`src/rtl/dmem_pkg.sv`:
```
// Shared definitions for the data-memory arbiter: FSM encoding, port ids
// and memory geometry.
package dmem_pkg;

    typedef enum logic [1:0] {
        IDLE   = 2'd0,
        ACCESS = 2'd1,
        RESP   = 2'd2
    } state_e;

    localparam logic PORT_CPU = 1'b0;
    localparam logic PORT_DBG = 1'b1;

    localparam int unsigned MEM_BYTES  = 64;
    localparam int unsigned WORD_BYTES = 8;
    localparam logic [2:0]  WORD_MASK  = 3'b111;

    // True when the low address bits select the first byte of a word.
    function automatic logic word_aligned(input logic [2:0] lsb);
        return (lsb & WORD_MASK) == 3'b000;
    endfunction

endpackage

```
`src/rtl/dmem_prio_sel.sv`:
```
// Winner selection between the pipeline port and the loader/debug port.
// Port 0 has fixed priority unless port 1 has been starved.
module dmem_prio_sel (
    input  logic p0_req,
    input  logic p1_req,
    input  logic starve,
    output logic grant0_c,
    output logic grant1_c
);

    always_comb begin
        grant1_c = p1_req & (starve | ~p0_req);
        grant0_c = p0_req & ~grant1_c;
    end

endmodule

```
`src/rtl/dmem_arbiter.sv`:
```
// Two-port arbiter and sequencer for the shared data memory.
// One access in flight: IDLE (grant) -> ACCESS (strobe) -> RESP (response).
module dmem_arbiter #(
    parameter int unsigned ADDR_W    = 64,
    parameter int unsigned DATA_W    = 64,
    parameter int unsigned MEM_BYTES = dmem_pkg::MEM_BYTES,
    parameter int unsigned MAX_WAIT  = 4
) (
    input  logic              clk,
    input  logic              reset,
    input  logic              p0_req,
    input  logic              p0_we,
    input  logic [ADDR_W-1:0] p0_addr,
    input  logic [DATA_W-1:0] p0_wdata,
    output logic              p0_ready,
    output logic              p0_rsp_valid,
    output logic [DATA_W-1:0] p0_rdata,
    output logic              p0_err,
    input  logic              p1_req,
    input  logic              p1_we,
    input  logic [ADDR_W-1:0] p1_addr,
    input  logic [DATA_W-1:0] p1_wdata,
    output logic              p1_ready,
    output logic              p1_rsp_valid,
    output logic [DATA_W-1:0] p1_rdata,
    output logic              p1_err,
    output logic [ADDR_W-1:0] mem_addr,
    output logic [DATA_W-1:0] mem_wdata,
    output logic              mem_read,
    output logic              mem_write,
    input  logic [DATA_W-1:0] mem_rdata
);

    import dmem_pkg::*;

    localparam int unsigned CNT_W = $clog2(MAX_WAIT + 1);
    localparam logic [ADDR_W-1:0] LAST_WORD = ADDR_W'(MEM_BYTES - WORD_BYTES);
    localparam logic [CNT_W-1:0]  CNT_MAX   = CNT_W'(MAX_WAIT);

    state_e              state_q, state_d;
    logic [CNT_W-1:0]    wait_q, wait_d;
    logic                cmd_port_q, cmd_port_d;
    logic                cmd_we_q, cmd_we_d;
    logic                cmd_err_q, cmd_err_d;

    logic [ADDR_W-1:0]   mem_addr_d;
    logic [DATA_W-1:0]   mem_wdata_d;
    logic                mem_read_d, mem_write_d;
    logic                p0_rsp_valid_d, p1_rsp_valid_d;
    logic [DATA_W-1:0]   p0_rdata_d, p1_rdata_d;
    logic                p0_err_d, p1_err_d;

    logic                grant0_c, grant1_c;
    logic                win_we;
    logic [ADDR_W-1:0]   win_addr;
    logic [DATA_W-1:0]   win_wdata;
    logic                win_legal;
    logic [DATA_W-1:0]   rsp_data;

    dmem_prio_sel u_prio_sel (
        .p0_req   (p0_req),
        .p1_req   (p1_req),
        .starve   (wait_q == CNT_MAX),
        .grant0_c (grant0_c),
        .grant1_c (grant1_c)
    );

    // Grant is visible to the requester in the same IDLE cycle; quiet in reset.
    assign p0_ready = reset & (state_q == IDLE) & grant0_c;
    assign p1_ready = reset & (state_q == IDLE) & grant1_c;

    always_comb begin
        win_we    = grant1_c ? p1_we    : p0_we;
        win_addr  = grant1_c ? p1_addr  : p0_addr;
        win_wdata = grant1_c ? p1_wdata : p0_wdata;
        win_legal = word_aligned(win_addr[2:0]) && (win_addr <= LAST_WORD);
        rsp_data  = (cmd_err_q | cmd_we_q) ? '0 : mem_rdata;
    end

    // Next-state, command capture and response generation.
    always_comb begin
        state_d        = state_q;
        wait_d         = wait_q;
        cmd_port_d     = cmd_port_q;
        cmd_we_d       = cmd_we_q;
        cmd_err_d      = cmd_err_q;
        mem_addr_d     = '0;
        mem_wdata_d    = '0;
        mem_read_d     = 1'b0;
        mem_write_d    = 1'b0;
        p0_rsp_valid_d = 1'b0;
        p1_rsp_valid_d = 1'b0;
        p0_rdata_d     = p0_rdata;
        p1_rdata_d     = p1_rdata;
        p0_err_d       = p0_err;
        p1_err_d       = p1_err;

        case (state_q)
            IDLE: begin
                if (grant1_c) begin
                    wait_d = '0;
                end else if (p1_req && (wait_q != CNT_MAX)) begin
                    wait_d = wait_q + CNT_W'(1);
                end
                if (grant0_c || grant1_c) begin
                    cmd_port_d  = grant1_c ? PORT_DBG : PORT_CPU;
                    cmd_we_d    = win_we;
                    cmd_err_d   = ~win_legal;
                    mem_addr_d  = win_legal ? win_addr : '0;
                    mem_wdata_d = (win_legal && win_we) ? win_wdata : '0;
                    mem_read_d  = win_legal & ~win_we;
                    mem_write_d = win_legal & win_we;
                    state_d     = ACCESS;
                end
            end
            ACCESS: begin
                if (cmd_port_q == PORT_DBG) begin
                    p1_rsp_valid_d = 1'b1;
                    p1_rdata_d     = rsp_data;
                    p1_err_d       = cmd_err_q;
                end else begin
                    p0_rsp_valid_d = 1'b1;
                    p0_rdata_d     = rsp_data;
                    p0_err_d       = cmd_err_q;
                end
                state_d = RESP;
            end
            RESP:    state_d = IDLE;
            default: state_d = IDLE;
        endcase
    end

    always_ff @(posedge clk or negedge reset) begin
        if (!reset) begin
            state_q      <= IDLE;
            wait_q       <= '0;
            cmd_port_q   <= PORT_CPU;
            cmd_we_q     <= 1'b0;
            cmd_err_q    <= 1'b0;
            mem_addr     <= '0;
            mem_wdata    <= '0;
            mem_read     <= 1'b0;
            mem_write    <= 1'b0;
            p0_rsp_valid <= 1'b0;
            p1_rsp_valid <= 1'b0;
            p0_rdata     <= '0;
            p1_rdata     <= '0;
            p0_err       <= 1'b0;
            p1_err       <= 1'b0;
        end else begin
            state_q      <= state_d;
            wait_q       <= wait_d;
            cmd_port_q   <= cmd_port_d;
            cmd_we_q     <= cmd_we_d;
            cmd_err_q    <= cmd_err_d;
            mem_addr     <= mem_addr_d;
            mem_wdata    <= mem_wdata_d;
            mem_read     <= mem_read_d;
            mem_write    <= mem_write_d;
            p0_rsp_valid <= p0_rsp_valid_d;
            p1_rsp_valid <= p1_rsp_valid_d;
            p0_rdata     <= p0_rdata_d;
            p1_rdata     <= p1_rdata_d;
            p0_err       <= p0_err_d;
            p1_err       <= p1_err_d;
        end
    end

endmodule

```
`config.mk`:
```
export PLATFORM = asap7
export DESIGN_NAME = dmem_arbiter
export DESIGN_NICKNAME = d
export VERILOG_FILES = /design/src/rtl/dmem_pkg.sv /design/src/rtl/dmem_prio_sel.sv /design/src/rtl/dmem_arbiter.sv
export SDC_FILE = /design/constraint.sdc
export NUM_CORES = 1
export LEC_CHECK = 0
export BUFFER_PORTS_ARGS = -buffer_cell BUFx2_ASAP7_75t_R
export CORE_UTILIZATION = 49
export CORNER = BC
export CTS_CLUSTER_DIAMETER = 50
export CTS_CLUSTER_SIZE = 24
export DETAILED_ROUTE_END_ITERATION = 8
export GPL_TIMING_DRIVEN = 0
export PLACE_DENSITY_LB_ADDON = 0.1
export SLEW_MARGIN = 0
export SYNTH_ARGS = -nofsm -noshare
export SYNTH_HDL_FRONTEND = slang
export SYNTH_SLANG_ARGS = --single-unit
```
`constraint.sdc`:
```
# times in ps, capacitances in fF
create_clock -name clk -period 310 [get_ports clk]
set_input_delay 62 -clock clk [delete_from_list [all_inputs] [get_ports clk]]
set_output_delay 62 -clock clk [all_outputs]
set_load 2 [all_outputs]
```
==> results of run 1 <==
[per-stage QoR]
stage               hold slack [ps]  area [µm²]  power [W]  utilization [%]  setup TNS, ps
floorplan                      45.1         173    0.00120                -              0
global placement               49.0         215    0.00140             66.7          -1714
detailed placement             49.3         216    0.00141             66.9              0
CTS                            9.11         218    0.00189             67.7              0
global route                   6.56         218    0.00195             67.7              0
finish                         10.1         218    0.00188             67.7              0
[cell usage after synthesis (2+ instances only)]
library cell	n	area (µm²)
DFFASRHQNx1	209	79.2
INVx1	205	8.97
AO21x1	197	17.2
AND3x1	137	12.0
BUFx2	133	9.70
NOR2x1	132	11.5
AND3x4	64	13.1
OR4x1	22	2.25
AND2x2	10	0.875
OR5x1	10	1.17
BUFx12f	8	2.10
NAND2x1	8	0.700
OR3x1	5	0.437
OA21x2	3	0.306
OAI21x1	3	0.350
AOI21x1	2	0.233
[per-layer routing]
layer | vias up | global-route usage (%)
M7 | - | 0
M6 | 2 | 0
M5 | 4 | 9.82
M4 | 398 | 7.38
M3 | 1186 | 27.4
M2 | 6675 | 25.4
M1 | 4967 | -
[power groups by stage]
| stage | sequential [W] | combinational [W] | clock [W] |
|---|---|---|---|
| after floorplan | 0.000633 | 0.000563 | 0 |
| after global placement | 0.000636 | 0.000767 | 0 |
| after detailed placement | 0.000636 | 0.000773 | 0 |
| after CTS | 0.000614 | 0.000788 | 0.000484 |
| after global routing | 0.000614 | 0.000822 | 0.000512 |
| final | 0.000613 | 0.000788 | 0.000481 |
[logic make-up (layout without fill, tap and decap cells)]
logic type | count (synthesis) | after routing | share of synthesized area (%)
DFF | 209 | 209 | 49.2
and+or+nand+nor | 390 | 390 | 26.2
AOI/OAI and AO/OA | 207 | 207 | 11.4
xor gates and xnor gates | 2 | 2 | 0.199
other | 2 | 270 | 0.0543
buffers and inverters | 347 | 891 | 12.9
[path summary, 6_finish.rpt]
kind,startpoint,to,slack (ps)
setup / recovery,wait_q[0]$_DFFE_PN0P_,p1_ready,13
hold / removal,p0_req,wait_q[2]$_DFFE_PN0P_,10
setup reg to reg,wait_q[0]$_DFFE_PN0P_,mem_wdata[48]$_DFF_PN0_,65
hold reg to reg,p0_err$_DFFE_PN0P_,p0_err$_DFFE_PN0P_,50
max in group asynchronous,reset,mem_wdata[24]$_DFF_PN0_,199
min in group asynchronous,reset,p0_rdata[50]$_DFFE_PN0P_,15
[worst register-to-register path, stage delays in order (launching register included)]
cell and delay [ps]:
DFFASRHQNx1 48, NAND2x1 10, OAI21x1 19, BUFx3 22
AND3x1 23, AO21x1 17, BUFx2 29, BUFx2 37
AND3x4 27
[sequential cells by signal (all words and copies together), names as in the netlist, 2 cells and up]
name	flops
mem_wdata	64
p0_rdata	64
p1_rdata	64
mem_addr	3
state_q	2
wait_q	3
[layout make-up]
class                      instances  area, µm²  area share [%]
buffer                           140       11.8            5.39
clock buffer                      13       2.06           0.943
clock inverter                     1      0.102          0.0468
inverter                         205       8.97            4.11
multi-input combinational        599       61.0            28.0
sequential                       209       79.2            36.3
tap                              132       3.85            1.76
tie                              270       11.8            5.41
timing repair buffer             532       39.4            18.0
[timing repair]
item	CTS	global route
pin swaps	1	0
endpoints found under the hold margin	0	0
setup buffers	3	0
endpoints found under the setup margin	2	1
gates resized for setup	2	0
==> results_dict.tcl, run 1 <==
set metrics [dict create \
    areaGrowthSynthToFinish_pct 35.4 \
    m2Wirelength_um 1330 \
    routedWlPerCell_um 2.31 \
    crit_path_start_kind "flop" \
    outcome "finished, final reports clean" \
    maxSlewViolCount 0 \
    dpl.cell_count 2086 \
    cts_max_level 1 \
    routed.top_layer "M7" \
    final.period_utilization_pct 95.8 \
    synth_area_um2 161 \
    port_buffers 527 \
    cp.depth 6 \
    cts-root-buf "BUFx4" \
    path_buf_inv 2 \
    min_path_cells 2 \
    hold_viol 0 \
    dpl_worst_slack_ps 22.6 \
    ff2ff_path_depth 8 \
    routed-wl-m3_um 2210 \
    insertedDiodeCount 0 \
    p_switching_w 0.000832 \
    clock-sinks 209 \
    worstSetupEndpointType "output port" \
    drc_errors 0 \
    async_reset_ff_share_pct 100 \
    grt_max_degree 76 \
    die-width_um 20.1 \
    vdd_drop_max_uv 3790 \
    avgViaCountPerCell 6.30 \
    grt.total_usage_pct 14.1 \
    rsz0062_at_grt "false" \
    finalSetupViolations 0 \
    tightestPinTransition_ps 156 \
    fin_ws_ps 13.2 \
    intPower_w 0.00105 \
    die_h_um 20.1 \
    worstPathArrival_ps 235 \
    synth_cells 1157 \
    drt-pass1-iter-count 4 \
    maxCapViolations 0 \
    dr_wl_m4_um 712 \
    wl_um 4850 \
    num_rows 66 \
    swShare_pct 44.2 \
    vias 13200 \
    clockPowerShare_pct 25.6 \
    ys_seq_area_share_pct 49.2 \
    synth.distinct_cells 25 \
    layout_commonest_cell "BUFx2" \
    slew_headroom_pct 51.1 \
    clk_latency_ps 67 \
    crit_family "simple AND/OR/NAND/NOR gates" \
    grt_pass1_wl_um 7110 \
    design.die.area_um2 405 \
    grt_overflow 0 \
    fillers 1822 \
    syn_avg_cell_area_um2 0.139 \
    pwr-share-comb_pct 41.9 \
    crit_path_cell_trace "NAND2x1 -> OAI21x1 -> BUFx3 -> AND2x2 -> AND3x1 -> BUFx2" \
    dp_hpwl_um 4040 \
    start_util_pct 50.0 \
    cts_tree "done" \
    numCtsBuffers 12 \
    cts-hold-fix-buffers 0 \
    coreArea_um2 322 \
    critPathKind "reg2out" \
    clk_pin_slew_ps 22 \
    min_period_ps 297 \
    grt_pass1_vias 12900 \
    min_path_type "in2reg" \
    io_pins 590 \
    ys.flop_type "DFFASRHQNx1" \
    instances_no_fill 2101 \
    gp_congestion 0.717 \
    critPathMaxFanout 19 \
    cp.required_ps 248 \
    drt_iter0_markers 294 \
    p_leak_nw 111 \
    cpPeakStageDelay_ps 48 \
    final_cell_mix "BUFx2, DFFASRHQNx1, TIEHIx1" \
    final_nets 2295 \
    power.density_mw_per_mm2 8630 \
    seqPwrFrac_pct 32.6 \
    synth_seq_cells 209 \
    fmax_ghz 3.37 \
    drive_gt1_share_pct 39.0 \
    ys_warn_count 1 \
    clockBufferDepth 3 \
    ant_nets 0 \
    worst_path_max_delay_cell "DFFASRHQNx1" \
    skew_ps 4.17 \
]
(Power assumes the default switching activity.)
==> inputs of run 2 (changes only) <==
==> constraint.sdc (replaced) <==
# times in ps, capacitances in fF
create_clock -name clk -period 310 [get_ports clk]
set_input_delay 15.5 -clock clk [delete_from_list [all_inputs] [get_ports clk]]
set_output_delay 15.5 -clock clk [all_outputs]
set_load 0.5 [all_outputs]
==> results_dict.tcl, run 2 (synthesis gave the netlist of run 1 again) <==
set metrics [dict create \
    min_path_type "in2reg" \
    design.die.area_um2 405 \
    fin_util_pct 78.4 \
    die-width_um 20.1 \
    numCtsBuffers 12 \
    placed_area_um2 216 \
    hold_viol 0 \
    critPathMaxFanout 10 \
    ant_nets 0 \
    critPathKind "reg2out" \
    drt_iter0_markers 306 \
    grt_overflow 0 \
    worstPathArrival_ps 278 \
    fmax_ghz 3.41 \
    power.density_mw_per_mm2 7940 \
    vdd_drop_max_uv 3770 \
    maxCapViolations 0 \
    gp_congestion 0.717 \
    cpMostUsedCell "BUFx2" \
    cts_max_level 1 \
    grt_max_degree 74 \
    clk_latency_ps 66 \
    p_leak_nw 135 \
    cts-root-buf "BUFx4" \
    maxSlewViolCount 0 \
    min_period_ps 294 \
    fin_ws_ps 16.3 \
    tightestPinTransition_ps 266 \
    rsz0062_at_grt "false" \
    cpPeakStageDelay_ps 55 \
    drc_errors 0 \
    final_cell_mix "BUFx2, DFFASRHQNx1, TIEHIx1" \
    final_nets 2770 \
    avgViaCountPerCell 6.19 \
    clock-sinks 209 \
    areaGrowthSynthToFinish_pct 56.8 \
    dpl_worst_slack_ps 56.6 \
    routedWlPerCell_um 2.13 \
    insertedDiodeCount 0 \
    coreArea_um2 322 \
    grt_pass1_vias 15200 \
    worst_path_max_delay_cell "DFFASRHQNx1" \
    clk_pin_slew_ps 21 \
    drive_gt1_share_pct 50.8 \
    grt.total_usage_pct 15.4 \
    outcome "finished, final reports clean" \
    cts-hold-fix-buffers 423 \
    crit_path_start_kind "flop" \
    start_util_pct 50.0 \
    skew_ps 3.53 \
    worstSetupEndpointType "output port" \
    drt-pass1-iter-count 4 \
    die_h_um 20.1 \
    dp_hpwl_um 4040 \
    vias 15900 \
    port_buffers 527 \
    layout_commonest_cell "BUFx2" \
    final_cell_area_um2 253 \
    crit_path_cell_trace "NAND2x1 -> OAI21x1 -> BUFx2 -> BUFx2 -> AND2x2 -> AND3x1 -> BUFx2" \
    final.period_utilization_pct 94.7 \
    cp.required_ps 295 \
    wl_um 5500 \
    num_rows 66 \
    io_pins 590 \
    cts_tree "done" \
    clockBufferDepth 3 \
    post_cts_resized 0 \
    grt_pass1_wl_um 7940 \
    reg_top3 "mem_wdata x64, p0_rdata x64, p1_rdata x64" \
    post-cts-setup-buffers 0 \
    slew_headroom_pct 17.0 \
    finalSetupViolations 0 \
]
## run 2: cell types whose count changed in the layout (fill, tap and decap cells not counted)
cell | before | now
NAND2x1 | 7 | 8
BUFx3 | 5 | 1
BUFx2 | 656 | 1135
NAND2x2 | 1 | 0
## run 2: worst paths after layout
kind                       slack, ps                  start  cells after the start                  endpoint
setup / recovery                  16  wait_q[0]$_DFFE_PN0P_                      7                  p1_ready
hold / removal                     5             p1_addr[5]                      6     mem_addr[5]$_DFF_PN0_
setup reg to reg                  36  wait_q[1]$_DFFE_PN0P_                      8   mem_wdata[53]$_DFF_PN0_
hold reg to reg                   50     p1_err$_DFFE_PN0P_                      2        p1_err$_DFFE_PN0P_
max in group asynchronous        189                  reset                      6  p1_rdata[18]$_DFFE_PN0P_
min in group asynchronous         17                  reset                      6  p1_rdata[46]$_DFFE_PN0P_
## run 2: power by group
part / switching (W) / internal [W] / leakage (nW)
combinational: 0.000535 / 0.000370 / 112
clock: 0.000309 / 0.000174 / 1.83
sequential: 0.0000186 / 0.000598 / 20.9
total: 0.000863 / 0.00114 / 135
## run 2: layer usage
layer | vias to the layer above | share of wire, % | track usage (%) | routed length (µm)
M5 | 4 | 11 | 9.54 | 606
M1 | 5917 | - | - | -
M7 | - | 0.036 | 0 | 2
M4 | 440 | 13 | 6.23 | 731
M6 | 4 | 0 | 0 | 0
M2 | 8117 | 27 | 28.4 | 1480
M3 | 1465 | 49 | 32.0 | 2680
## run 2: critical path: cells and delay by family (launching register included)
kind	cells	cell delay, ps
AO/OA/AOI/OAI	1	27
flip-flops	1	55
buffers and inverters	3	76
AND/OR/NAND/NOR	3	50
## run 2: stage by stage
| stage | hold WS (ps) | setup TNS (ps) | power (W) | instances |
|---|---|---|---|---|
| 2_1_floorplan | -1.40 | 0 | 0.00118 | 1425 |
| 3_3_place_gp | 35.2 | -198 | 0.00139 | 2084 |
| 3_5_place_dp | 36.0 | 0 | 0.00140 | 2086 |
| 4_1_cts | -21.3 | 0 | 0.00198 | 2523 |
| 5_1_grt | 0.931 | 0 | 0.00207 | 2576 |
| 6_report | 5.45 | 0 | 0.00201 | 2576 |
## run 2: layout make-up
type	instances	area, µm²
Inverter	205	8.97
Multi-Input combinational cell	599	60.9
Timing Repair Buffer	1005	73.8
Clock inverter	1	0.102
Tap cell	132	3.85
Fill cell	1550	69.8
Clock buffer	13	2.06
Buffer	142	11.9
Sequential cell	209	79.2
Tie cell	270	11.8
==> inputs of run 3 (changes only) <==
CORE_UTILIZATION = 50   (was 49)
CTS_BUF_LIST = BUFx8_ASAP7_75t_R   (was not set)
clock period = 343 ps   (was 310 ps; I/O delays follow)
==> results_dict.tcl, run 3 (synthesis gave the netlist of run 1 again) <==
set metrics [dict create \
    maxSlewViolCount 0 \
    coreArea_um2 319 \
    slew_headroom_pct 53.4 \
    fillers 1558 \
    fmax_ghz 3.41 \
    start_util_pct 50.6 \
    areaGrowthSynthToFinish_pct 51.3 \
    grt_pass1_vias 15000 \
    critPathKind "reg2out" \
    p_switching_w 0.000774 \
    finalSetupViolations 0 \
    routed-wl-m3_um 2530 \
    worstSetupEndpointType "output port" \
    grt.total_usage_pct 15.3 \
    grt_pass1_wl_um 7660 \
    grt_max_degree 64 \
    rsz0062_at_grt "false" \
    critPathMaxFanout 10 \
    ant_nets 0 \
    insertedDiodeCount 0 \
    die_h_um 19.9 \
    worstPathArrival_ps 276 \
    placed_area_um2 216 \
    port_buffers 527 \
    numCtsBuffers 12 \
    cts-root-buf "BUFx8" \
    die-width_um 19.9 \
    pwr-share-comb_pct 44.5 \
    min_period_ps 293 \
    r2r_setup_slack_ps 82 \
    reg_top3 "mem_wdata x64, p0_rdata x64, p1_rdata x64" \
    m2Wirelength_um 1370 \
    tightestPinTransition_ps 149 \
    vdd_drop_max_uv 3300 \
    skew_ps 4.84 \
    gp_congestion 0.685 \
    ff2ff_path_depth 7 \
    swShare_pct 42.4 \
    cp.required_ps 326 \
    drt-pass1-iter-count 4 \
    clockBufferDepth 3 \
    clockPowerShare_pct 25.0 \
    final.period_utilization_pct 85.5 \
    layout_commonest_cell "BUFx2" \
    cts_max_level 1 \
    crit_path_start_kind "flop" \
    clk_latency_ps 60 \
    clock-sinks 209 \
    min_path_cells 5 \
    seqPwrFrac_pct 30.5 \
    design.die.area_um2 398 \
    io_pins 590 \
    drt_iter0_markers 282 \
    instances_no_fill 2447 \
    p_leak_nw 127 \
    worst_path_max_delay_cell "DFFASRHQNx1" \
    cp.depth 7 \
    maxCapViolations 0 \
    dpl.cell_count 2087 \
    min_path_type "in2reg" \
    drive_gt1_share_pct 48.1 \
    intPower_w 0.00105 \
    final_cell_area_um2 244 \
    finalPower_w 0.00182 \
    cp-startpoint "wait_q[1]$_DFFE_PN0P_" \
    drc_errors 0 \
    grt_overflow 0 \
    routedWlPerCell_um 2.10 \
    cpPeakStageDelay_ps 55 \
    crit_family "buffers and inverters" \
    vias 15200 \
    reg2reg_to "mem_wdata[52]$_DFF_PN0_" \
    hold_viol 0 \
    endpoint "p1_ready" \
    cts-hold-fix-buffers 346 \
    avgViaCountPerCell 6.23 \
    post_cts_resized 0 \
    final_nets 2641 \
    cpMostUsedCell "BUFx2" \
    path_buf_inv 3 \
    outcome "finished, final reports clean" \
    dr_wl_m4_um 734 \
    cts_tree "done" \
    wl_um 5140 \
    num_rows 66 \
    final_cell_mix "BUFx2, DFFASRHQNx1, TIEHIx1" \
    crit_path_cell_trace "NAND2x1 -> OAI21x1 -> BUFx2 -> BUFx2 -> AND2x2 -> AND3x1 -> BUFx2" \
    post-cts-setup-buffers 0 \
    dp_hpwl_um 3950 \
    clk_pin_slew_ps 21 \
    power.density_mw_per_mm2 7480 \
    reg2reg_from "wait_q[1]$_DFFE_PN0P_" \
]
[run 3: cell count changes in the layout (fill, tap and decap cells not counted)]
cell	previous run	this run
BUFx4	4	1
BUFx8	10	13
BUFx2	1135	1005
BUFx16f	2	3
[run 3: layout make-up]
type                       instances  area, µm²  share of cell area [%]
buffer                           142       11.9                    4.88
clock buffer                      13       2.27                   0.933
clock inverter                     1      0.102                  0.0419
inverter                         205       8.97                    3.68
multi-input combinational        599       60.9                    25.0
sequential                       209       79.2                    32.5
tap                              132       3.85                    1.58
tie                              270       11.8                    4.85
timing repair buffer             876       64.6                    26.5
[run 3: routing by layer]
| layer | share of wire, % | track usage, % |
|---|---|---|
| M7 | 0 | 0 |
| M4 | 14 | 6.32 |
| M2 | 27 | 28.4 |
| M6 | 0 | 0 |
| M3 | 49 | 32.9 |
| M5 | 9.8 | 7.57 |
[run 3: how the worst min path moves through the flow]
stage                     slack (ps)                       end           from
after CTS                        0.1  p0_rdata[43]$_DFFE_PN0P_  mem_rdata[43]
after detailed placement          33  p1_rdata[47]$_DFFE_PN0P_          reset
after global placement            37     wait_q[2]$_DFFE_PN0P_         p0_req
after global routing             0.3  p0_rdata[45]$_DFFE_PN0P_  mem_rdata[45]
after floorplan                  0.2     cmd_err_q$_DFFE_PN0P_          reset
final                              2  p1_rdata[51]$_DFFE_PN0P_  mem_rdata[51]
[run 3: tightest hold or removal path, cell delays in order]
cell and delay [ps]:
BUFx2 11, BUFx2 12, BUFx2 12, AND3x1 11, AO21x1 14
[run 3: through the flow]
stage,util (%),hold slack (ps),setup WS (ps),TNS [ps]
floorplan,-,0.247,120,0
global placement,67.5,36.9,-70.6,-129
detailed placement,67.8,33.0,89.9,0
CTS,76.5,0.100,51.5,0
global route,76.5,0.279,38.7,0
finish,76.5,2.39,49.6,0
[run 3: power groups by stage]
stage | clock network (W) | logic [W] | registers [W]
2_1_floorplan | 0 | 0.000496 | 0.000573
3_3_place_gp | 0 | 0.000681 | 0.000575
3_5_place_dp | 0 | 0.000688 | 0.000575
4_1_cts | 0.000457 | 0.000803 | 0.000558
5_1_grt | 0.000478 | 0.000844 | 0.000559
6_report | 0.000455 | 0.000811 | 0.000557
